**config.mk**
```make
export PLATFORM = ihp-sg13g2
export DESIGN_NAME = iq_subtractor_pipe
export DESIGN_NICKNAME = d
export VERILOG_FILES = /design/src/rtl/iq_pkg.sv /design/src/rtl/iq_lane_alu.sv /design/src/rtl/iq_subtractor_pipe.sv
export SDC_FILE = /design/constraint.sdc
export NUM_CORES = 1
export LEC_CHECK = 0
export ABC_AREA = 1
export BUFFER_PORTS_ARGS = -buffer_cell sg13g2_buf_2
export CAP_MARGIN = 20
export CORE_MARGIN = 24
export CORE_UTILIZATION = 40
export CTS_BUF_LIST = sg13g2_buf_8 sg13g2_buf_16
export CTS_CLUSTER_DIAMETER = 80
export DETAILED_ROUTE_END_ITERATION = 8
export GPL_ROUTABILITY_DRIVEN = 0
export SLEW_MARGIN = 20
export SYNTH_ARGS = -nofsm -noshare
export SYNTH_HDL_FRONTEND = slang
export SYNTH_HIERARCHICAL = 1
export SYNTH_SLANG_ARGS = --single-unit
```
**constraint.sdc**
```tcl
create_clock -name M100CLK -period 6 [get_ports M100CLK]
set_input_delay 0.3 -clock M100CLK [delete_from_list [all_inputs] [get_ports M100CLK]]
set_output_delay 0.3 -clock M100CLK [all_outputs]
set_load 0.05 [all_outputs]
```
**src/rtl/iq_pkg.sv**
```systemverilog
// Shared definitions for the iq_subtractor_pipe slice: operation codes and the
// offset-binary <-> two's-complement conversion helpers.
package iq_pkg;

  localparam logic MODE_SUB = 1'b0;
  localparam logic MODE_ADD = 1'b1;

  // Helpers work on a wide container; callers pass the live sample width.
  localparam int unsigned MAX_WIDTH = 256;
  typedef logic [MAX_WIDTH-1:0] word_t;

  function automatic word_t ob2tc(input word_t x, input int unsigned w);
    return x ^ (word_t'(1) << (w - 1));
  endfunction

  function automatic word_t tc2ob(input word_t x, input int unsigned w);
    return x ^ (word_t'(1) << (w - 1));
  endfunction

endpackage

```
**src/rtl/iq_lane_alu.sv**
```systemverilog
// Combinational single-lane add/sub in WIDTH+1 bits with overflow detection.
// Define SUB_SAT_EN to saturate overflowing results instead of wrapping.
module iq_lane_alu
  import iq_pkg::*;
#(
  parameter int unsigned WIDTH = 32
) (
  input  logic [WIDTH-1:0] i_a_tc,
  input  logic [WIDTH-1:0] i_b_tc,
  input  logic             i_mode,
  output logic [WIDTH-1:0] o_result,
  output logic             o_ovf
);

  logic [WIDTH:0]   w_a_ext;
  logic [WIDTH:0]   w_b_ext;
  logic [WIDTH:0]   w_sum;
  logic [WIDTH-1:0] w_res_tc;

  assign w_a_ext = {i_a_tc[WIDTH-1], i_a_tc};
  assign w_b_ext = {i_b_tc[WIDTH-1], i_b_tc};

  always_comb begin
    w_sum = w_a_ext - w_b_ext;
    if (i_mode == MODE_ADD) begin
      w_sum = w_a_ext + w_b_ext;
    end
  end

  assign o_ovf = w_sum[WIDTH] ^ w_sum[WIDTH-1];

`ifdef SUB_SAT_EN
  // Bit WIDTH carries the true sign of the unbounded result.
  always_comb begin
    w_res_tc = w_sum[WIDTH-1:0];
    if (o_ovf) begin
      w_res_tc = w_sum[WIDTH] ? {1'b1, {(WIDTH-1){1'b0}}} : {1'b0, {(WIDTH-1){1'b1}}};
    end
  end
`else
  assign w_res_tc = w_sum[WIDTH-1:0];
`endif

  assign o_result = WIDTH'(tc2ob(word_t'(w_res_tc), WIDTH));

endmodule

```
**src/rtl/iq_subtractor_pipe.sv**
```systemverilog
// NUM_CH-lane offset-binary add/sub with a two-stage valid/ready pipeline and
// sticky per-lane overflow flags. SUB_SAT_EN selects saturating results.
module iq_subtractor_pipe
  import iq_pkg::*;
#(
  parameter int unsigned WIDTH  = 32,
  parameter int unsigned NUM_CH = 1
) (
  input  logic                    M100CLK,
  input  logic                    reset,
  input  logic                    in_valid,
  output logic                    in_ready,
  input  logic                    mode,
  input  logic [NUM_CH*WIDTH-1:0] a,
  input  logic [NUM_CH*WIDTH-1:0] b,
  output logic                    out_valid,
  input  logic                    out_ready,
  output logic [NUM_CH*WIDTH-1:0] result,
  output logic [NUM_CH-1:0]       ovf,
  input  logic                    clear_ovf
);

  localparam int unsigned BUS_W = NUM_CH * WIDTH;

  logic             r_s1_valid;
  logic             r_s1_mode;
  logic [BUS_W-1:0] r_s1_a;
  logic [BUS_W-1:0] r_s1_b;
  logic             r_s2_valid;
  logic [BUS_W-1:0] r_result;
  logic [NUM_CH-1:0] r_ovf;

  logic              w_s1_load;
  logic              w_s2_load;
  logic              w_accept;
  logic [BUS_W-1:0]  w_a_tc;
  logic [BUS_W-1:0]  w_b_tc;
  logic [BUS_W-1:0]  w_alu_res;
  logic [NUM_CH-1:0] w_alu_ovf;
  logic [NUM_CH-1:0] w_ovf_set;

  assign w_s2_load = !r_s2_valid || out_ready;
  assign w_s1_load = !r_s1_valid || w_s2_load;
  assign in_ready  = !r_s1_valid || !r_s2_valid || out_ready;
  assign w_accept  = in_valid && in_ready;

  for (genvar k = 0; k < NUM_CH; k++) begin : g_lane
    assign w_a_tc[k*WIDTH +: WIDTH] = WIDTH'(ob2tc(word_t'(a[k*WIDTH +: WIDTH]), WIDTH));
    assign w_b_tc[k*WIDTH +: WIDTH] = WIDTH'(ob2tc(word_t'(b[k*WIDTH +: WIDTH]), WIDTH));

    iq_lane_alu #(
      .WIDTH(WIDTH)
    ) u_alu (
      .i_a_tc  (r_s1_a[k*WIDTH +: WIDTH]),
      .i_b_tc  (r_s1_b[k*WIDTH +: WIDTH]),
      .i_mode  (r_s1_mode),
      .o_result(w_alu_res[k*WIDTH +: WIDTH]),
      .o_ovf   (w_alu_ovf[k])
    );
  end

  // A set landing in the same cycle as clear_ovf must survive the clear.
  assign w_ovf_set = (w_s2_load && r_s1_valid) ? w_alu_ovf : '0;

  always_ff @(posedge M100CLK or negedge reset) begin
    if (!reset) begin
      r_s1_valid <= 1'b0;
      r_s1_mode  <= MODE_SUB;
      r_s1_a     <= '0;
      r_s1_b     <= '0;
    end else if (w_s1_load) begin
      r_s1_valid <= w_accept;
      if (w_accept) begin
        r_s1_mode <= mode;
        r_s1_a    <= w_a_tc;
        r_s1_b    <= w_b_tc;
      end
    end
  end

  always_ff @(posedge M100CLK or negedge reset) begin
    if (!reset) begin
      r_s2_valid <= 1'b0;
      r_result   <= '0;
    end else if (w_s2_load) begin
      r_s2_valid <= r_s1_valid;
      if (r_s1_valid) begin
        r_result <= w_alu_res;
      end
    end
  end

  always_ff @(posedge M100CLK or negedge reset) begin
    if (!reset) begin
      r_ovf <= '0;
    end else begin
      r_ovf <= (clear_ovf ? '0 : r_ovf) | w_ovf_set;
    end
  end

  assign out_valid = r_s2_valid;
  assign result    = r_result;
  assign ovf       = r_ovf;

endmodule

```
==> flow_summary.json, run 1 <==
{
  "leakagePower_nw": 946,
  "p_seq_share_pct": 45.2,
  "cts-htree-levels": 4,
  "grt_util_all_layers_pct": 6.41,
  "crit_arrival_ps": 3570,
  "yosysWarnings": 4,
  "crit_family": "simple AND/OR/NAND/NOR gates",
  "io_pins": 105,
  "violations": "max-fanout violations",
  "cts_root_buffer": "buf_8",
  "status": "finished with violations",
  "synth_comb_area_leader": "simple AND/OR/NAND/NOR gates",
  "area_growth_pct": 16.4,
  "die_area_um2": 45800,
  "ir_worst_vdd_mv": 8.89,
  "place_area_um2": 12000,
  "fin_crit_ps": 3400,
  "dp_hpwl_um": 17500,
  "syn_area_per_cell_um2": 13.5,
  "grt_overflow": 0,
  "synth_top_area_cell": "dfrbpq_1",
  "crit_start": "r_s1_b[0]",
  "p_int_w": 0.00182,
  "critPathBufInv": 3,
  "drive_above_1_share_pct": 16.8,
  "tightestPinTransition_ps": 234,
  "drc": 0,
  "drv_slew": 0,
  "grt_pass1_vias": 5436,
  "netlist_top_cells_area": "dfrbpq_1 (44%), nand2_1 (17%), nand3_1 (6.5%)",
  "clkTransAtPathRegs_ps": 30,
  "grt_util_metal4_pct": 0.0583,
  "num_rows": 43,
  "powerDensity_nw_per_um2": 204,
  "crit_type": "flip-flop to flip-flop",
  "netlist_instances": 820,
  "synth_nets": 890,
  "cts_buffers": 17,
  "synth-simple-area-share_pct": 33.2,
  "seq_area_frac_synth_pct": 44.4,
  "synth_cell_types": 27,
  "synthMuxAreaShare_pct": 0,
  "hold_start": "b[4]",
  "netSwitchingPower_w": 0.000807,
  "grt_start_max_net_pins": 17,
  "yosysMostFrequentCell": "nand2_1",
  "antenna_left": 0,
  "yosysTopAreaCellShare_pct": 44.4,
  "fillerInstances": 1676,
  "crit_path_end_kind": "flip-flop",
  "power_w": 0.00263,
  "rsz0062_at_grt": "no",
  "worstHoldPathType": "input port to flip-flop",
  "preCtsSetupSlack_ps": 2600,
  "cts_tree": "done",
  "clock_latency_ps": 310,
  "min_period_over_period_pct": 56.6,
  "antenna_found_initial": 0,
  "cts_sinks": 100,
  "synth_compound_area_share_pct": 6.06,
  "final-hold-violation-count": 0,
  "timing.rr.start": "r_s1_b[0]",
  "grt_use_metal3_pct": 10.4,
  "ys_ff_latch": 100,
  "start_util_pct": 40.9,
  "synth_ff_type": "dfrbpq_1",
  "yosys-top-cells-count": "nand2_1 (253), dfrbpq_1 (100), inv_1 (94)",
  "place.port_buffers": 104,
  "antenna_cells": 0,
  "maxCapViolations": 0,
  "crit_fanout": 5,
  "busiest_layer": "Metal2",
  "wire_per_inst_um": 21.7,
  "n_tap_cell": 0,
  "slowest_delay_ps": 220,
  "cts_hold_buf": 0,
  "max-clock-path-buffers": 2,
  "crit_path_top_delay_cell": "dfrbpq_1",
  "drt_wl_total_um": 21200,
  "multi_input_area_um2": 5220,
  "fin_area_um2": 12800,
  "vias": 5180,
  "post-cts-setup-buffers": 0,
  "synth_xor_xnor_area_share_pct": 8.02,
  "viasPerCell": 5.30,
  "fin_util_pct": 47.6,
  "setup_slack_ps": 2600,
  "p_comb_share_pct": 31.6,
  "register_area_um2": 4900,
  "die_h_um": 214,
  "max-slew-margin-rel_pct": 90.7,
  "fmax_ghz": 0.294,
  "grt_pass1_wl_um": 33400,
  "use_metal2_pct": 15.7,
  "nets": 1038,
  "die_w_um": 214,
  "drt-initial-drc-count": 253,
  "setup_viol": 0,
  "first_pass_iters": 6,
  "path_common_cell": "nor2_2",
  "drv_fanout": 1,
  "start_kind": "flip-flop",
  "cts_resized": 0,
  "swShare_pct": 30.7,
  "required_ps": 6170,
  "clkPwrFrac_pct": 23.2,
  "fp.coreArea_um2": 27000,
  "clock_skew_ps": 16.0,
  "synth_area_um2": 11000,
  "fin_tns_setup_ps": 0
}
-- metal layers --
layer | part of all wire, % | wire (um) | vias to the layer above
Metal2 | 55 | 11700 | 2206
Metal3 | 44 | 9350 | 52
Metal5 | 0 | 0 | -
Metal1 | - | - | 2922
Metal4 | 0.91 | 193 | 0
-- stage by stage --
step / hold WS (ps) / cells
finish: 165 / 978
global route: 101 / 978
floorplan: 265 / 820
global placement: 275 / 949
detailed placement: 280 / 949
CTS: 140 / 978
-- logic make-up after synthesis --
logic type	Yosys count
buf+inv	131
simple gates	455
xor+xnor	61
compound gates	73
flops	100
-- final cells by class --
type | count | share of cell area [%]
Sequential cell | 100 | 38.1
Inverter | 99 | 4.29
Clock buffer | 17 | 5.83
Clock inverter | 12 | 0.509
Multi-Input combinational cell | 589 | 40.7
Timing Repair Buffer | 161 | 10.6
-- final timing paths --
check | to | slack, ps | cells after the start
setup / recovery | ovf | 2600 | 36
hold / removal | r_s1_b[4] | 170 | 3
setup reg to reg | ovf | 2600 | 36
hold reg to reg | r_s1_a[16] | 290 | 2
max in group asynchronous | result[26] | 4980 | 4
min in group asynchronous | r_s1_b[30] | 250 | 1
-- power groups by stage --
stage,logic [W],clock network [W],registers (W)
2_1_floorplan,0.000458,0,0.00135
3_3_place_gp,0.000834,0,0.00119
3_5_place_dp,0.000838,0,0.00119
4_1_cts,0.000841,0.000621,0.00119
5_1_grt,0.000919,0.000649,0.00120
6_report,0.000830,0.000610,0.00119
-- worst register-to-register path, delay by kind of cell, from the launching register on --
kind,cells,stage delay [ps]
AND/OR/NAND/NOR,29,2550
flip-flops,1,220
XOR/XNOR,2,240
buffers and inverters,3,110
AO/OA/AOI/OAI,2,140
-- sequential cells by signal, summed over array words and instances, names as in the netlist --
signal,count
out_valid,1
ovf,1
r_s1_a,32
r_s1_b,32
r_s1_mode,1
r_s1_valid,1
result,32
-- layout by cell type (no fill, tap or decap) --
cell type / instances
nand4_1: 2
a21oi_2: 1
nand3b_1: 2
inv_1: 106
buf_1: 57
and2_1: 1
or2_1: 1
xnor2_1: 41
a21oi_1: 16
nand2_2: 14
nand2b_2: 2
nor2_1: 50
nor2b_1: 10
buf_8: 1
nand2b_1: 20
nand3_1: 79
nand2_1: 253
o21ai_1: 55
nor2_2: 19
nor2b_2: 2
inv_4: 1
xor2_1: 20
inv_2: 4
buf_16: 16
dfrbpq_1: 100
a22oi_1: 1
buf_2: 104
No activity file was read; power rests on OpenSTA's default activity.
==> run 2: changes to the inputs <==
--- a/config.mk
+++ b/config.mk
@@ -5,7 +5,7 @@
 export SDC_FILE = /design/constraint.sdc
 export NUM_CORES = 1
 export LEC_CHECK = 0
-export ABC_AREA = 1
+export ABC_AREA = 0
 export BUFFER_PORTS_ARGS = -buffer_cell sg13g2_buf_2
 export CAP_MARGIN = 20
 export CORE_MARGIN = 24
==> constraint.sdc (replaced) <==
create_clock -name M100CLK -period 3.36 [get_ports M100CLK]
set_input_delay 0.168 -clock M100CLK [delete_from_list [all_inputs] [get_ports M100CLK]]
set_output_delay 0.168 -clock M100CLK [all_outputs]
set_load 0.05 [all_outputs]
==> flow_summary.json, run 2 <==
{
  "drv_fanout": 1,
  "drt_wl_total_um": 27400,
  "cts_root_buffer": "buf_8",
  "fin_area_um2": 15700,
  "cts_buffers": 17,
  "syn_area_per_cell_um2": 15.8,
  "grt_util_all_layers_pct": 6.68,
  "leakagePower_nw": 1140,
  "start_util_pct": 41.2,
  "synth_nets": 918,
  "drv_slew": 0,
  "fin_crit_ps": 3470,
  "n_tap_cell": 0,
  "maxCapViolations": 0,
  "wire_per_inst_um": 25.1,
  "grt_overflow": 0,
  "synth_compound_area_share_pct": 12.4,
  "synth_comb_area_leader": "simple AND/OR/NAND/NOR gates",
  "synth_ff_type": "dfrbpq_1",
  "die_area_um2": 53300,
  "dp_hpwl_um": 21300,
  "vias": 6586,
  "synthMuxAreaShare_pct": 13.8,
  "netlist_instances": 848,
  "setup_slack_ps": -107,
  "synth_area_um2": 13400,
  "yosysMostFrequentCell": "dfrbpq_1",
  "powerDensity_nw_per_um2": 337,
  "rsz0062_at_grt": "yes",
  "synth_xor_xnor_area_share_pct": 9.65,
  "crit_arrival_ps": 3650,
  "netlist_top_cells_area": "dfrbpq_1 (37%), mux2_1 (13%), xnor2_1 (6.6%)",
  "cts_tree": "done",
  "final-hold-violation-count": 0,
  "ir_worst_vdd_mv": 4.58,
  "cts-htree-levels": 4,
  "fmax_ghz": 0.288,
  "required_ps": 3540,
  "die_w_um": 231,
  "path_common_cell": "o21ai_1",
  "ys_ff_latch": 100,
  "num_rows": 47,
  "synth_cell_types": 39,
  "fin_tns_setup_ps": -203,
  "yosysTopAreaCellShare_pct": 36.6,
  "instances_no_fill": 1090,
  "drive_above_1_share_pct": 15.5,
  "grt_pass1_wl_um": 42100,
  "seq_area_frac_synth_pct": 36.6,
  "place_area_um2": 14500,
  "fp.coreArea_um2": 32500,
  "place_inst": 1019,
  "min_period_over_period_pct": 103,
  "max-clock-path-buffers": 2,
  "clkTransAtPathRegs_ps": 30,
  "crit_type": "flip-flop to flip-flop",
  "cts_sinks": 100,
  "tightestPinTransition_ps": 333,
  "max-slew-margin-rel_pct": 86.7,
  "clock_skew_ps": 5.12,
  "area_growth_pct": 17.5,
  "antenna_cells": 0,
  "crit_path_end_kind": "flip-flop",
  "slowest_delay_ps": 290,
  "synth_top_area_cell": "dfrbpq_1",
  "crit_path_top_delay_cell": "and4_2",
  "preCtsSetupSlack_ps": -101,
  "violations": "max-fanout violations, negative setup slack",
  "nets": 1150,
  "grt_start_max_net_pins": 17,
  "antenna_found_initial": 0,
  "drc": 0,
  "place.port_buffers": 104,
  "io_pins": 105,
  "final_cell_mix": "buf_1 (150), buf_2 (116), mux2_1 (96), dfrbpq_1 (96), nor2_1 (78)",
  "clock_latency_ps": 310,
  "setup_viol": 3,
  "synth-simple-area-share_pct": 20.1,
  "cp_cell_sequence": "nor3_1, and4_2, a21oi_2, xor2_1, buf_1, o21ai_1, a21oi_1, or2_1, a221oi_1, buf_2, a21o_1, o21ai_1, a22oi_1, o21ai_1, a22oi_1, o21ai_1, nand4_1, and4_2, a22oi_1, or3_1, a21o_1, nand4_1, nand3_1, o21ai_1",
  "r2r_slack_ps": -110,
  "die_h_um": 231,
  "yosys-top-cells-count": "dfrbpq_1 (100), mux2_1 (96), nor2_1 (79)",
  "worstHoldPathType": "input port to flip-flop",
  "crit_fanout": 5,
  "start_kind": "flip-flop",
  "yosysWarnings": 4,
  "antenna_left": 0,
  "whs_ps": 53.5,
  "grt_pass1_vias": 6655,
  "status": "finished with violations",
  "first_pass_iters": 4,
  "viasPerCell": 6.04,
  "layout_commonest_cell": "buf_1",
  "drt-initial-drc-count": 300
}
-- run 2: cell count changes in the layout (fill, tap and decap cells not counted), moves of 17 or more --
cell,change
nand2_1,-210
buf_1,+93
inv_1,-58
or2_1,+17
nor3_1,+34
a21o_1,+18
xnor2_1,+20
a21oi_1,+28
nand3_1,-63
a22oi_1,+19
nor2_1,+28
and2_1,+19
mux2_1,+96
-- run 2: final cells by class --
class	instances	area, um2
fillers	1919	16800
clock inverters	12	65.3
inverters	37	203
multi-input cells	651	7530
repair buffers	273	2270
flip-flops and latches	100	4910
clock buffers	17	749
-- run 2: power by group --
part           internal, W  switching [W]
Clock             0.000724       0.000387
Sequential         0.00201       0.000153
Combinational     0.000878        0.00115
Total              0.00361        0.00169
-- run 2: final timing paths --
check | startpoint | to | cells past startpoint
setup / recovery | r_s1_b[3] | ovf | 24
hold / removal | a[29] | r_s1_a[29] | 2
setup reg to reg | r_s1_b[3] | ovf | 24
hold reg to reg | ovf | ovf | 2
max in group asynchronous | reset | out_valid | 5
min in group asynchronous | reset | r_s1_b[6] | 1
-- run 2: worst max-delay path: cells and delay by family, from the launching register on --
family	cells	cell delay, ps
simple gates	8	1230
compound gates	13	1540
xor+xnor	1	140
buf+inv	2	230
flops	1	200
-- run 2: logic make-up after synthesis --
kind of cell	after synthesis
AO/OA/AOI/OAI	161
XOR/XNOR	89
buffers and inverters	97
flip-flops	100
multiplexers	101
AND/OR/NAND/NOR	300
-- run 2: timing repair --
action | in CTS | in global routing
setup buffers | 6 | 35
endpoints found under the hold margin | 2 | 0
resized for setup | 5 | 21
pin swaps | 8 | 32
endpoints found under the setup margin | 2 | 5
hold buffers | 2 | 0
-- run 2: metrics by stage --
| step | total power (W) | utilization (%) |
|---|---|---|
| final | 0.00530 | 48.4 |
| after global routing | 0.00559 | 48.4 |
| after CTS | 0.00528 | 47.3 |
| after detailed placement | 0.00413 | 44.6 |
| after global placement | 0.00411 | 44.6 |
| after floorplan | 0.00362 | - |
-- run 2: routing by layer --
metal   global-route usage [%]  wire length [um]  vias up
Metal1                       -                 -     3495
Metal3                    11.0             12200      127
Metal2                    16.3             14400     2964
Metal4                       0               775        0
Metal5                       0                 0        -
==> run 3: changes to the inputs <==
--- a/config.mk
+++ b/config.mk
@@ -14,6 +14,7 @@
 export CTS_CLUSTER_DIAMETER = 80
 export DETAILED_ROUTE_END_ITERATION = 8
 export GPL_ROUTABILITY_DRIVEN = 0
+export SETUP_SLACK_MARGIN = 0.1
 export SLEW_MARGIN = 20
 export SYNTH_ARGS = -nofsm -noshare
 export SYNTH_HDL_FRONTEND = slang
==> flow_summary.json, run 3 (synthesized netlist as in run 2, its figures left out) <==
{
  "status": "finished with violations",
  "fin_area_um2": 15800,
  "num_rows": 47,
  "die_h_um": 231,
  "grt_pass1_vias": 6794,
  "drive_above_1_share_pct": 16.3,
  "worstHoldPathType": "input port to flip-flop",
  "setup_viol": 4,
  "final_cell_mix": "buf_1 (149), buf_2 (130), dfrbpq_1 (97), mux2_1 (96), nor2_1 (78)",
  "power_w": 0.00536,
  "grt_pass1_wl_um": 43200,
  "setup_slack_ps": -158,
  "area_growth_pct": 18.3,
  "die_w_um": 231,
  "n_tap_cell": 0,
  "final-hold-violation-count": 0,
  "wire_per_inst_um": 25.2,
  "dp_hpwl_um": 21300,
  "register_area_um2": 4900,
  "crit_path_top_delay_cell": "and4_2",
  "place_inst": 1019,
  "fmax_ghz": 0.284,
  "preCtsSetupSlack_ps": -101,
  "cts_sinks": 100,
  "fin_crit_ps": 3520,
  "clock_skew_ps": 4.16,
  "slowest_delay_ps": 300,
  "clock_latency_ps": 300,
  "fillerInstances": 1917,
  "min_period_over_period_pct": 105,
  "io_pins": 105,
  "start_kind": "flip-flop",
  "multi_input_area_um2": 7520,
  "antenna_left": 0,
  "antenna_cells": 0,
  "max-slew-margin-rel_pct": 86.9,
  "violations": "max-fanout violations, negative setup slack",
  "path_common_cell": "buf_1",
  "vias": 6686,
  "grt_start_max_net_pins": 17,
  "crit_fanout": 4,
  "grt_overflow": 0,
  "cts_tree": "done",
  "drt-initial-drc-count": 312,
  "cts_root_buffer": "buf_8",
  "drt_wl_total_um": 27800,
  "clkTransAtPathRegs_ps": 30,
  "start_util_pct": 41.2,
  "place_area_um2": 14500,
  "cts-htree-levels": 4,
  "required_ps": 3550,
  "antenna_found_initial": 0,
  "drv_slew": 0,
  "layout_commonest_cell": "buf_1",
  "tightestPinTransition_ps": 329,
  "die_area_um2": 53300,
  "ir_worst_vdd_mv": 4.57,
  "crit_arrival_ps": 3700,
  "leakagePower_nw": 1140,
  "place.port_buffers": 104,
  "max-clock-path-buffers": 2,
  "crit_path_end_kind": "flip-flop",
  "drc": 0,
  "viasPerCell": 6.06,
  "cts_buffers": 17,
  "maxCapViolations": 0,
  "fin_util_pct": 48.7,
  "grt_util_all_layers_pct": 6.87,
  "drv_fanout": 1,
  "powerDensity_nw_per_um2": 338,
  "nets": 1163,
  "fp.coreArea_um2": 32500,
  "crit_type": "flip-flop to flip-flop",
  "rsz0062_at_grt": "yes",
  "first_pass_iters": 5,
  "instances_no_fill": 1103
}
## run 3: changes by cell type in the layout (fill, tap and decap cells not counted), sizes merged
cell  delta
buf     +13
## run 3: final cells by class
cell class	instances	area share (%)
timing repair buffer	286	15.1
inverter	37	1.28
sequential	100	31.0
clock buffer	17	4.73
multi-input combinational	651	47.5
clock inverter	12	0.412
## run 3: worst paths after layout
path	start	to	slack, ps	cells after the start
min	a[29]	r_s1_a[29]	50	2
max in group asynchronous	reset	r_s1_b[26]	2310	5
min in group asynchronous	reset	r_s1_b[6]	90	1
min reg2reg	ovf	ovf	290	2
max	r_s1_b[3]	result[22]	-160	33
max reg2reg	r_s1_b[3]	result[22]	-160	33
## run 3: critical path, delay by kind of cell (launching register included)
kind                      cells  cell delay (ps)
xor gates and xnor gates      2              190
buffers and inverters        20             1490
and+or+nand+nor               5              890
muxes                         1              100
AOI/OAI and AO/OA             5              540
DFF                           1              200
## run 3: timing repair
action                     in CTS  in global routing
gates cloned                    0                  0
setup endpoints to repair       3                  7
setup buffers                  47                  6
hold buffers                    1                  1
hold endpoints to repair        2                  1
pin swaps                      13                 12
gates resized for setup        15                 22
## run 3: metal layers
metal / GRT usage, % / up-vias / wire length, um
Metal5: 0 / - / 19
Metal4: 0 / 3 / 905
Metal3: 11.1 / 151 / 12300
Metal2: 17.0 / 3007 / 14600
Metal1: - / 3525 / -
## run 3: where the power goes
| group | total (W) | internal (W) | switching (W) |
|---|---|---|---|
| logic | 0.00209 | 0.000919 | 0.00117 |
| registers | 0.00216 | 0.00201 | 0.000154 |
| clock network | 0.00111 | 0.000724 | 0.000385 |
## run 3: per-stage QoR
step | hold WS, ps | setup TNS (ps)
finish | 54.6 | -333
global route | 18.2 | -1170
CTS | -47.8 | 0
detailed placement | 282 | -167
global placement | 284 | 0
floorplan | 250 | 0
